===== src/rtl/noc_pkg.sv =====
// Shared NoC definitions: packet layout, address field bounds and the
// round-robin pick helper used by the decoder and arbiter blocks.
package noc_pkg;

    localparam int unsigned DATA_W   = 9;
    localparam int unsigned ADDR_MSB = 8;
    localparam int unsigned ADDR_LSB = 5;
    localparam int unsigned MAX_N    = 8;
    localparam int unsigned IDX_W    = 3;

    typedef logic [DATA_W-1:0] pkt_t;

    typedef struct packed {
        logic             found;
        logic [IDX_W-1:0] idx;
    } rr_pick_t;

    // First set bit of req[n-1:0], scanning upward from (last+1) mod n with wrap.
    function automatic rr_pick_t rr_pick(input logic [MAX_N-1:0] req,
                                         input logic [IDX_W-1:0] last,
                                         input int unsigned      n);
        rr_pick_t    r;
        int unsigned cand;
        r = '0;
        for (int unsigned i = 1; i <= MAX_N; i++) begin
            cand = (32'(last) + i) % n;
            if ((i <= n) && !r.found && req[cand]) begin
                r.found = 1'b1;
                r.idx   = IDX_W'(cand);
            end
        end
        return r;
    endfunction

endpackage


===== src/rtl/noc_rr_merge_arbiter_if.sv =====
// Handshake bundle for the N:1 merge arbiter.
//   master: requester/downstream side (drives in_valid, in_data, out_ready)
//   slave : arbiter side (drives in_ready, out_valid, out_data, out_src, conflict_cnt)
interface noc_rr_merge_arbiter_if #(
    parameter int unsigned N_IN   = 2,
    parameter int unsigned DATA_W = 9,
    parameter int unsigned CNT_W  = 16
);
    localparam int unsigned SEL_W = (N_IN > 1) ? $clog2(N_IN) : 1;

    logic [N_IN-1:0]        in_valid;
    logic [N_IN*DATA_W-1:0] in_data;
    logic [N_IN-1:0]        in_ready;
    logic                   out_valid;
    logic [DATA_W-1:0]      out_data;
    logic [SEL_W-1:0]       out_src;
    logic                   out_ready;
    logic [CNT_W-1:0]       conflict_cnt;

    modport master (
        output in_valid, in_data, out_ready,
        input  in_ready, out_valid, out_data, out_src, conflict_cnt
    );

    modport slave (
        input  in_valid, in_data, out_ready,
        output in_ready, out_valid, out_data, out_src, conflict_cnt
    );
endinterface


===== src/rtl/noc_fifo2.sv =====
// 2-entry synchronous FIFO, head presented straight from registers.
// Ports: clk, rst_n (sync, active-low), push/push_data, pop,
//        count (registered occupancy), head_valid, head_data.
// Push is ignored when full; callers derive space from count, so there is
// no combinational pop->space path.
module noc_fifo2 #(
    parameter int unsigned W = 8
) (
    input  logic         clk,
    input  logic         rst_n,
    input  logic         push,
    input  logic [W-1:0] push_data,
    input  logic         pop,
    output logic [1:0]   count,
    output logic         head_valid,
    output logic [W-1:0] head_data
);
    logic [W-1:0] tail_q;
    logic [W-1:0] head_n;
    logic [W-1:0] tail_n;
    logic [1:0]   count_n;

    // Next-state: head/tail shift structure keeps ordering on push+pop.
    always_comb begin
        head_n  = head_data;
        tail_n  = tail_q;
        count_n = count;
        case (count)
            2'd0: begin
                if (push) begin
                    head_n  = push_data;
                    count_n = 2'd1;
                end
            end
            2'd1: begin
                if (push && pop) begin
                    head_n = push_data;
                end else if (push) begin
                    tail_n  = push_data;
                    count_n = 2'd2;
                end else if (pop) begin
                    count_n = 2'd0;
                end
            end
            default: begin
                if (pop) begin
                    head_n  = tail_q;
                    count_n = 2'd1;
                end
            end
        endcase
    end

    always_ff @(posedge clk) begin
        if (!rst_n) begin
            count      <= 2'd0;
            head_valid <= 1'b0;
            head_data  <= '0;
            tail_q     <= '0;
        end else begin
            count      <= count_n;
            head_valid <= (count_n != 2'd0);
            head_data  <= head_n;
            tail_q     <= tail_n;
        end
    end
endmodule


===== src/rtl/noc_rr_merge_arbiter.sv =====
// N:1 round-robin merge arbiter feeding one downstream link through a
// 2-entry output queue, plus a saturating contention counter.
// Ports: clk, rst_n (sync, active-low), bus (slave modport):
//   in_valid/in_data/in_ready per input, out_valid/out_data/out_src/out_ready
//   downstream, conflict_cnt = grants issued while more than one input valid.
module noc_rr_merge_arbiter #(
    parameter int unsigned N_IN   = 2,
    parameter int unsigned DATA_W = 9,
    parameter int unsigned CNT_W  = 16
) (
    input  logic                  clk,
    input  logic                  rst_n,
    noc_rr_merge_arbiter_if.slave bus
);
    import noc_pkg::*;

    localparam int unsigned SEL_W = (N_IN > 1) ? $clog2(N_IN) : 1;
    localparam int unsigned ENT_W = SEL_W + DATA_W;

    logic [SEL_W-1:0]  last_grant;
    logic [CNT_W-1:0]  conflict_q;
    logic [1:0]        fifo_cnt;
    logic              head_valid;
    logic [ENT_W-1:0]  head_q;

    rr_pick_t          pick_c;
    logic              grant_c;
    logic [SEL_W-1:0]  gidx_c;
    logic [DATA_W-1:0] gdata_c;
    logic              multi_c;
    logic              pop_c;

    // Arbitration: space comes from the registered count only, so in_ready
    // never sees out_ready; reset holds every in_ready low.
    always_comb begin
        pick_c       = rr_pick(MAX_N'(bus.in_valid), IDX_W'(last_grant), N_IN);
        gidx_c       = SEL_W'(pick_c.idx);
        grant_c      = rst_n && (fifo_cnt < 2'd2) && pick_c.found;
        gdata_c      = bus.in_data[int'(gidx_c)*DATA_W +: DATA_W];
        multi_c      = ($countones(bus.in_valid) > 1);
        pop_c        = head_valid && bus.out_ready;
        bus.in_ready = '0;
        if (grant_c) begin
            bus.in_ready[gidx_c] = 1'b1;
        end
    end

    // Pointer only moves on a grant, so idle cycles keep the priority order.
    always_ff @(posedge clk) begin
        if (!rst_n) begin
            last_grant <= SEL_W'(N_IN - 1);
            conflict_q <= '0;
        end else if (grant_c) begin
            last_grant <= gidx_c;
            if (multi_c && (conflict_q != '1)) begin
                conflict_q <= conflict_q + CNT_W'(1);
            end
        end
    end

    noc_fifo2 #(
        .W (ENT_W)
    ) u_fifo (
        .clk        (clk),
        .rst_n      (rst_n),
        .push       (grant_c),
        .push_data  ({gidx_c, gdata_c}),
        .pop        (pop_c),
        .count      (fifo_cnt),
        .head_valid (head_valid),
        .head_data  (head_q)
    );

    assign bus.out_valid    = head_valid;
    assign bus.out_data     = head_q[DATA_W-1:0];
    assign bus.out_src      = head_q[ENT_W-1:DATA_W];
    assign bus.conflict_cnt = conflict_q;
endmodule


===== src/flat_wrapper.sv =====
// flat-port wrapper written by rule: the top's interface ports become plain ports
module noc_rr_merge_arbiter_flat import noc_pkg::*;
#(
    parameter int unsigned N_IN   = 2,
    parameter int unsigned DATA_W = 9,
    parameter int unsigned CNT_W  = 16
)
  (clk, rst_n, bus_in_valid, bus_in_data, bus_out_ready, bus_in_ready, bus_out_valid, bus_out_data, bus_out_src, bus_conflict_cnt);
  noc_rr_merge_arbiter_if #(.N_IN(N_IN), .DATA_W(DATA_W), .CNT_W(CNT_W)) bus_i ();
  input  logic clk;
  input  logic rst_n;
  input wire logic [$bits(bus_i.in_valid)-1:0] bus_in_valid;
  input wire logic [$bits(bus_i.in_data)-1:0] bus_in_data;
  input wire logic [$bits(bus_i.out_ready)-1:0] bus_out_ready;
  output wire logic [$bits(bus_i.in_ready)-1:0] bus_in_ready;
  output wire logic [$bits(bus_i.out_valid)-1:0] bus_out_valid;
  output wire logic [$bits(bus_i.out_data)-1:0] bus_out_data;
  output wire logic [$bits(bus_i.out_src)-1:0] bus_out_src;
  output wire logic [$bits(bus_i.conflict_cnt)-1:0] bus_conflict_cnt;
  assign bus_i.in_valid = bus_in_valid;
  assign bus_i.in_data = bus_in_data;
  assign bus_i.out_ready = bus_out_ready;
  assign bus_in_ready = bus_i.in_ready;
  assign bus_out_valid = bus_i.out_valid;
  assign bus_out_data = bus_i.out_data;
  assign bus_out_src = bus_i.out_src;
  assign bus_conflict_cnt = bus_i.conflict_cnt;
  noc_rr_merge_arbiter #(.N_IN(N_IN), .DATA_W(DATA_W), .CNT_W(CNT_W)) u_core (.clk(clk), .rst_n(rst_n), .bus(bus_i));
endmodule

===== config.mk =====
export PLATFORM = asap7
export DESIGN_NAME = noc_rr_merge_arbiter_flat
export DESIGN_NICKNAME = d
export VERILOG_FILES = /design/src/rtl/noc_pkg.sv /design/src/rtl/noc_rr_merge_arbiter_if.sv /design/src/rtl/noc_fifo2.sv /design/src/rtl/noc_rr_merge_arbiter.sv /design/src/flat_wrapper.sv
export SDC_FILE = /design/constraint.sdc
export NUM_CORES = 1
export LEC_CHECK = 0
export ABC_AREA = 0
export BUFFER_PORTS_ARGS = -buffer_cell BUFx4_ASAP7_75t_R
export CAP_MARGIN = 20
export CORE_AREA = 1.5 1.5 12.1 12.3
export CORNER = TC
export CTS_BUF_LIST = BUFx4_ASAP7_75t_R BUFx8_ASAP7_75t_R
export DETAILED_ROUTE_END_ITERATION = 16
export DIE_AREA = 0 0 13.6 13.8
export PLACE_DENSITY = 0.57
export SYNTH_ARGS = -nofsm -noshare
export SYNTH_HDL_FRONTEND = slang
export SYNTH_SLANG_ARGS = --single-unit
export TNS_END_PERCENT = 5

===== constraint.sdc =====
# times in ps, capacitances in fF
create_clock -name clk -period 540 [get_ports clk]
set_input_delay 27 -clock clk [delete_from_list [all_inputs] [get_ports clk]]
set_output_delay 27 -clock clk [all_outputs]
set_load 1 [all_outputs]

==> flow_summary.json, run 1 <==
{
  "syn-cell-area_um2": 29.5,
  "ant_nets": 0,
  "fmax_mhz": 3200,
  "synth.area.top_cells": "DFFHQNx1, OA211x2, NAND2x1",
  "io_pins": 52,
  "worstMarginPinSlew_ps": 181,
  "period_minus_slack_ps": 312,
  "grt-busiest-layer": "M2",
  "clockBufferDepth": 2,
  "drt_iter0_drc": 55,
  "synth_most_common_cell": "DFFHQNx1",
  "irDropWorstVdd_v": 0.00132,
  "regArea_um2": 11.7,
  "yosysTopAreaCellShare": 0.396,
  "criticalPathCategory": "flop to output port",
  "grtUsageTotal": 0.0420,
  "setup_tns_ps": 0,
  "grt_pass1_vias": 2055,
  "slew_violations": 0,
  "htreeDepth": 2,
  "grt-ovfl-total": 0,
  "drt_wl_total_um": 644,
  "dp_hpwl_um": 479,
  "use_m3": 0.0778,
  "multiInputGateArea_um2": 15.3,
  "syn2layout_area_growth_pct": 24.4,
  "cts_tree": "built",
  "cts_setup_buffers": 0,
  "yosysSeqAreaShare": 0.396,
  "rows": 39,
  "power_leakage_nw": 34.1,
  "port_buffers": 51,
  "cts-root-buf": "BUFx4",
  "synth_ff_type": "DFFHQNx1",
  "ys_top_cells_by_count": "DFFHQNx1, INVx1, OA211x2, NAND2x1, AO21x1",
  "setup_violations": 0,
  "initial_core_util": 0.264,
  "slew_headroom": 0.433,
  "insertion_delay_ps": 57,
  "synthArstFlopShare": 0,
  "synth-warning-count": 1,
  "power.density_nw_per_um2": 4990,
  "maxCapViolCount": 0,
  "drive_gt1_frac": 0.409,
  "ctsResizeCount": 0,
  "hold_viol_final": 0,
  "crit_path_max_fanout": 12,
  "core_um2": 111,
  "synth_comb_area_leader": "compound AO/OA/AOI/OAI gates",
  "timing.final.crit_share": 0.578,
  "drt_first_pass_iters": 4,
  "numCtsBuffers": 5,
  "synth_xor_area_frac": 0.0218,
  "grt_start_max_net_pins": 32,
  "final_util": 0.329,
  "ys_ff_latch": 40,
  "antenna-diode-count": 0,
  "synthCells": 236,
  "routed_via_density": 6.26,
  "finalClockSkew_ps": 3.72,
  "drcViolationCount": 0,
  "wire_per_inst_um": 1.79,
  "die_area_um2": 188,
  "critPathLaunchType": "flop",
  "worstPathRequired_ps": 513,
  "status": "complete, no violations",
  "gr-usage-m4": 0.0186,
  "grtUsagem2": 0.0937,
  "rsz0062_at_grt": "false",
  "finalPower_uw": 183,
  "place_congestion": 0.504,
  "fillers": 550,
  "num_vias": 2247,
  "synth-simple-area-share": 0.229,
  "clk_pin_slew_ps": 24,
  "end_kind": "output port",
  "yosysUniqueCellTypes": 28,
  "cts.sinks": 40,
  "syn_nets": 259,
  "grt_first_pass_wirelength_um": 1020,
  "yosysTopAreaCell": "DFFHQNx1",
  "hold_class": "primary input to flop",
  "postCtsHoldBufs": 0,
  "fin_nets": 304,
  "die_w_um": 13.6,
  "die-height_um": 13.8,
  "synth.avg_cell_area_um2": 0.125,
  "synthAdderAreaFrac": 0,
  "arrival_ps": 285,
  "synth_compound_area_frac": 0.267,
  "r2r_setup_slack_ps": 254
}
cell families after synthesis:
group,after synthesis
AOI/OAI and AO/OA,72
xor gates and xnor gates,4
and+or+nand+nor,71
DFF,40
buffers and inverters,49
critical path: stages, from the launching register on:
cell,delay [ps]
DFFHQNx1,90
OAI21x1,71
AND3x1,40
BUFx4,26
registers in the layout, indices dropped and copies added, names as in the netlist:
name and count:
u_core.u_fifo.count 2, u_core.last_grant 1, u_core.bus.conflict_cnt 16, u_core.u_fifo.head_valid 1, u_core.u_fifo.head_data 10, u_core.u_fifo.tail_q 10
final timing paths:
check | startpoint | endpoint | depth (start not counted)
setup / recovery | u_core.last_grant | bus_in_ready[0] | 3
hold reg to reg | u_core.bus.conflict_cnt[15] | u_core.bus.conflict_cnt[15] | 1
hold / removal | bus_out_ready | u_core.u_fifo.count[1] | 3
setup reg to reg | u_core.bus.conflict_cnt[2] | u_core.bus.conflict_cnt[9] | 5
routing by layer:
metal / up-vias / routed length [µm] / part of all wire
M5: 0 / 32 / 0.050
M7: - / 0 / 0
M1: 904 / - / -
M4: 39 / 58 / 0.090
M6: 0 / 0 / 0
M2: 1172 / 259 / 0.40
M3: 132 / 293 / 0.45
cell usage in the layout (no fill, tap or decap), drive strengths merged:
cell / synthesis / routed
OR4: 2 / 2
XNOR2: 3 / 3
AND2: 5 / 5
AOI211: 1 / 1
OA21: 9 / 9
OR5: 3 / 3
AND4: 1 / 1
AND3: 7 / 7
BUF: 13 / 56
OAI21: 5 / 5
AO32: 9 / 9
OAI22: 1 / 1
AOI21: 4 / 4
NAND3: 2 / 2
XOR2: 1 / 1
AO21: 17 / 17
INV: 36 / 38
NOR2: 5 / 5
DFFHQN: 40 / 40
OR3: 12 / 12
OA211: 26 / 26
OR2: 10 / 10
NOR3: 3 / 3
NAND2: 21 / 21
through the flow:
stage	cells	area, µm²	hold slack (ps)	setup slack, ps
2_1_floorplan	236	29.5	45.0	262
3_3_place_gp	352	36.0	59.6	253
3_5_place_dp	352	36.0	59.8	251
4_1_cts	359	36.6	6.74	224
5_1_grt	359	36.6	5.37	212
6_report	359	36.6	8.39	228
power breakdown:
group / switching [mW] / internal, mW
combinational: 0.0158 / 0.0206
clock: 0.0297 / 0.0182
sequential: 0.00367 / 0.0947
total: 0.0492 / 0.134
layout make-up:
class                   count  share of cell area
well taps                  78              0.0621
inverters                  36              0.0430
flip-flops and latches     40               0.318
repair buffers             51               0.142
clock inverters             2             0.00398
multi-input cells         147               0.416
clock buffers               5              0.0139
Power figures use the tool's default switching activity.
==> run 2, diff against run 1 <==
--- a/config.mk
+++ b/config.mk
@@ -13,7 +13,7 @@
 export CTS_BUF_LIST = BUFx4_ASAP7_75t_R BUFx8_ASAP7_75t_R
 export DETAILED_ROUTE_END_ITERATION = 16
 export DIE_AREA = 0 0 13.6 13.8
-export PLACE_DENSITY = 0.57
+export PLACE_DENSITY = 0.58
 export SYNTH_ARGS = -nofsm -noshare
 export SYNTH_HDL_FRONTEND = slang
 export SYNTH_SLANG_ARGS = --single-unit
==> constraint.sdc (replaced) <==
# times in ps, capacitances in fF
create_clock -name clk -period 280 [get_ports clk]
set_input_delay 14 -clock clk [delete_from_list [all_inputs] [get_ports clk]]
set_output_delay 14 -clock clk [all_outputs]
set_load 1 [all_outputs]
==> flow_summary.json, run 2 (synthesized netlist as in run 1, its figures left out) <==
{
  "rsz0062_at_grt": "false",
  "core_um2": 111,
  "drt_wl_total_um": 651,
  "hold_class": "primary input to flop",
  "die_area_um2": 188,
  "end_kind": "flop",
  "final_util": 0.342,
  "layoutNonFillerInstCount": 375,
  "arrival_ps": 311,
  "die-height_um": 13.8,
  "cpMaxStageDelayCell": "DFFHQNx1",
  "regArea_um2": 11.7,
  "timing.final.crit_share": 0.943,
  "grt_first_pass_wirelength_um": 1050,
  "cts_tree": "built",
  "routed_via_density": 6.15,
  "final_cell_mix": "BUFx4, DFFHQNx1, INVx1",
  "num_vias": 2308,
  "initial_core_util": 0.264,
  "layout_commonest_cell": "BUFx4",
  "worstPathRequired_ps": 327,
  "crit_path_max_fanout": 6,
  "fmax_mhz": 3790,
  "finalPower_uw": 354,
  "place_inst": 367,
  "setup_violations": 0,
  "worst_slack_ps": 16.0,
  "grt_start_max_net_pins": 22,
  "multiInputGateArea_um2": 15.3,
  "cts.sinks": 40,
  "grt-ovfl-total": 0,
  "slowest_delay_ps": 57,
  "clkPwrFrac": 0.257,
  "min_to": "u_core.last_grant",
  "drt_first_pass_iters": 3,
  "fillers": 560,
  "status": "complete, no violations",
  "place_congestion": 0.511,
  "slew_violations": 0,
  "dp_hpwl_um": 495,
  "postCtsHoldBufs": 1,
  "grt_pass1_vias": 2234,
  "cts-root-buf": "BUFx4",
  "crit_buf_inv": 0,
  "hold_depth": 3,
  "ant_nets": 0,
  "critPathLaunchType": "flop",
  "swShare": 0.265,
  "power_leakage_nw": 37.2,
  "drt_iter0_drc": 43,
  "clk_pin_slew_ps": 24,
  "r2r-end": "u_core.bus.conflict_cnt[9]",
  "rows": 39,
  "pwr-share-seq": 0.532,
  "largest_register_ffs": 16,
  "syn2layout_area_growth_pct": 29.3,
  "p_int_uw": 260,
  "io_pins": 52,
  "numCtsBuffers": 5,
  "reg2reg_from": "u_core.bus.conflict_cnt[4]",
  "power.density_nw_per_um2": 9290,
  "p_comb_frac": 0.211,
  "htreeDepth": 2,
  "period_minus_slack_ps": 264,
  "maxCapViolCount": 0,
  "die_w_um": 13.6,
  "rr_worst_depth": 5,
  "irDropWorstVdd_v": 0.00308,
  "drive_gt1_frac": 0.441,
  "grtUsageTotal": 0.0427,
  "drcViolationCount": 0,
  "p_switching_uw": 93.8,
  "worstMarginPinSlew_ps": 101,
  "clockBufferDepth": 2,
  "insertion_delay_ps": 56,
  "antenna-diode-count": 0,
  "r2r_setup_slack_ps": 16,
  "cts_setup_buffers": 0,
  "finalClockSkew_ps": 3.88,
  "crit_chain": "OR5x1, OR3x2, OR4x2, OAI21x1, AND3x2",
  "criticalPathCategory": "flop to flop",
  "worstSetupStartpoint": "u_core.bus.conflict_cnt[4]",
  "ctsResizeCount": 0,
  "setup_tns_ps": 0,
  "slew_headroom": 0.685,
  "place_ws_ps": 13.5,
  "hold_viol_final": 0,
  "crit_family": "simple AND/OR/NAND/NOR gates",
  "port_buffers": 51,
  "fin_nets": 320,
  "wire_per_inst_um": 1.74,
  "hp-start": "bus_in_valid[0]"
}
==> run 2: changes by cell type in the layout (fill, tap and decap cells not counted), sizes merged <==
cell / previous run / this run
BUF: 56 / 72
==> run 2: final cells by class <==
class	count	share of cell area
Sequential cell	40	0.306
Clock inverter	2	0.00383
Timing Repair Buffer	67	0.175
Clock buffer	5	0.0134
Tap cell	78	0.0597
Multi-Input combinational cell	147	0.401
Inverter	36	0.0414
==> run 2: how the worst max path moves through the flow <==
stage | to | slack [ps] | depth (start not counted)
after floorplan | u_core.bus.conflict_cnt[9] | 2 | 5
after global placement | u_core.bus.conflict_cnt[9] | 16 | 5
after detailed placement | u_core.bus.conflict_cnt[9] | 14 | 5
after CTS | u_core.bus.conflict_cnt[9] | 16 | 5
after global routing | u_core.bus.conflict_cnt[9] | 7 | 5
final | u_core.bus.conflict_cnt[9] | 16 | 5
==> run 2: through the flow <==
step                      instance area [µm²]  hold slack (ps)
after floorplan                          29.5             32.0
after global placement                   37.3             57.9
after detailed placement                 37.3             57.7
after CTS                                38.1             1.45
after global routing                     38.1             1.88
final                                    38.1             1.85
==> run 2: power by group through the flow <==
stage / sequential [mW] / combinational [mW] / clock [mW]
final: 0.188 / 0.0747 / 0.0909
after floorplan: 0.195 / 0.0508 / 0
after detailed placement: 0.195 / 0.0750 / 0
after global routing: 0.188 / 0.0791 / 0.0986
after CTS: 0.188 / 0.0756 / 0.0944
after global placement: 0.195 / 0.0746 / 0
==> run 2: per-layer routing <==
metal  vias to the layer above  wire length (µm)  track usage
M2                        1208               269       0.0964
M1                         936                 -            -
M4                          37                57       0.0182
M3                         127               291       0.0803
M6                           0                 0            0
M5                           0                32       0.0150
M7                           -                 0            0
==> run 2: tightest hold or removal path, stage by stage <==
cell and delay [ps]:
BUFx4 22, AOI21x1 9, OR3x1 27
==> run 3, diff against run 2 <==
--- a/config.mk
+++ b/config.mk
@@ -6,14 +6,14 @@
 export NUM_CORES = 1
 export LEC_CHECK = 0
 export ABC_AREA = 0
-export BUFFER_PORTS_ARGS = -buffer_cell BUFx4_ASAP7_75t_R
 export CAP_MARGIN = 20
 export CORE_AREA = 1.5 1.5 12.1 12.3
 export CORNER = TC
 export CTS_BUF_LIST = BUFx4_ASAP7_75t_R BUFx8_ASAP7_75t_R
 export DETAILED_ROUTE_END_ITERATION = 16
 export DIE_AREA = 0 0 13.6 13.8
-export PLACE_DENSITY = 0.58
+export DONT_BUFFER_PORTS = 1
+export PLACE_DENSITY = 0.54
 export SYNTH_ARGS = -nofsm -noshare
 export SYNTH_HDL_FRONTEND = slang
 export SYNTH_SLANG_ARGS = --single-unit
==> flow_summary.json, run 3 (synthesized netlist as in run 1, its figures left out) <==
{
  "grt_pass1_vias": 1938,
  "end_kind": "flop",
  "slew_headroom": 0.680,
  "hold_class": "primary input to flop",
  "ant_nets": 0,
  "crit_chain": "OR5x1, OR3x2, OR4x2, OAI21x1, AND3x2",
  "wl_m4_um": 67,
  "period_minus_slack_ps": 271,
  "place_congestion": 0.509,
  "antenna-diode-count": 0,
  "fillers": 531,
  "hold_viol_final": 0,
  "fin_nets": 282,
  "wl_m2_um": 260,
  "clockBufferDepth": 2,
  "syn2layout_area_growth_pct": 15.4,
  "slew_violations": 0,
  "slowest_delay_ps": 64,
  "worstSetupStartpoint": "u_core.bus.conflict_cnt[1]",
  "wl_m3_um": 291,
  "die-height_um": 13.8,
  "layout_commonest_cell": "DFFHQNx1",
  "cts.sinks": 40,
  "layoutNonFillerInstCount": 338,
  "ctsResizeCount": 0,
  "grt_start_max_net_pins": 30,
  "place_ws_ps": 9.24,
  "timing.final.crit_share": 0.968,
  "port_buffers": 0,
  "die_w_um": 13.6,
  "maxCapViolCount": 0,
  "core_um2": 111,
  "cpMaxStageDelayCell": "DFFHQNx1",
  "power.density_nw_per_um2": 10500,
  "power_leakage_nw": 29.7,
  "routed_via_density": 6.28,
  "numCtsBuffers": 5,
  "final_cell_mix": "DFFHQNx1, INVx1, OA211x2",
  "initial_core_util": 0.264,
  "critPathLaunchType": "flop",
  "htreeDepth": 2,
  "insertion_delay_ps": 58,
  "clk_pin_slew_ps": 25,
  "worstMarginPinSlew_ps": 103,
  "irDropWorstVdd_v": 0.00330,
  "multiInputGateArea_um2": 15.3,
  "drt_wl_total_um": 663,
  "setup_tns_ps": 0,
  "wire_per_inst_um": 1.96,
  "setup_violations": 0,
  "worst_slack_ps": 9.02,
  "hp-start": "bus_out_ready",
  "reg2reg_from": "u_core.bus.conflict_cnt[1]",
  "worstPathRequired_ps": 327,
  "die_area_um2": 188,
  "num_vias": 2122,
  "grt_first_pass_wirelength_um": 1000,
  "drt_first_pass_iters": 3,
  "io_pins": 52,
  "largest_register_ffs": 16,
  "dp_hpwl_um": 480,
  "drt_iter0_drc": 43,
  "cts-root-buf": "BUFx4",
  "drive_gt1_frac": 0.362,
  "regArea_um2": 11.7,
  "rsz0062_at_grt": "false",
  "crit_path_max_fanout": 6,
  "rows": 39,
  "grtUsageTotal": 0.0429,
  "finalClockSkew_ps": 3.61,
  "place_inst": 315,
  "cts_tree": "built",
  "fmax_mhz": 3690,
  "criticalPathCategory": "flop to flop",
  "grt-ovfl-total": 0,
  "drcViolationCount": 0,
  "arrival_ps": 318,
  "status": "complete, no violations"
}
## run 3: cell count changes in the layout (fill, tap and decap cells not counted)
cell   previous run  this run
BUFx2             1        15
BUFx3            14        13
BUFx4            56         5
BUFx8             0         1
INVx3             2         1
INVx5             0         1
## run 3: worst paths after layout
kind,cells past startpoint,slack [ps],end
setup / recovery,5,9,u_core.bus.conflict_cnt[9]
hold / removal,4,3,u_core.u_fifo.count[1]
setup reg to reg,5,9,u_core.bus.conflict_cnt[9]
hold reg to reg,1,59,u_core.bus.conflict_cnt[15]
## run 3: cell type report
class,count,share of cell area
multi-input combinational,147,0.449
clock inverter,2,0.00515
timing repair buffer,29,0.0699
inverter,36,0.0463
tap,78,0.0669
clock buffer,6,0.0202
sequential,40,0.343
## run 3: metal layers
metal | GRT usage | part of all wire | vias to the layer above
M7 | 0 | 0 | -
M6 | 0 | 0 | 0
M5 | 0.0192 | 0.066 | 0
M4 | 0.0239 | 0.10 | 37
M3 | 0.0781 | 0.44 | 113
M2 | 0.0908 | 0.39 | 1111
M1 | - | - | 861
## run 3: per-stage QoR
stage	area (µm²)	utilization	hold WS [ps]	power [mW]
2_1_floorplan	29.5	-	32.0	0.245
3_3_place_gp	32.0	0.288	21.8	0.250
3_5_place_dp	32.0	0.288	21.4	0.250
4_1_cts	34.0	0.305	1.96	0.361
5_1_grt	34.0	0.305	0.418	0.369
6_report	34.0	0.305	3.07	0.358
## run 3: where the power goes
part | switching, mW | internal [mW] | leakage (nW) | total [mW]
clock | 0.0616 | 0.0481 | 1.04 | 0.110
combinational | 0.0308 | 0.0296 | 19.8 | 0.0604
sequential | 0.00508 | 0.183 | 8.85 | 0.188
total | 0.0974 | 0.260 | 29.7 | 0.358
## run 3: what timing repair did
action,in CTS,in global routing
hold endpoints to repair,40,0
setup buffers,0,0
hold buffers,15,0
## run 3: worst max-delay path, delay by kind of cell, from the launching register on
family	cells	cell delay [ps]
AND/OR/NAND/NOR	4	180
AO/OA/AOI/OAI	1	15
flip-flops	1	64
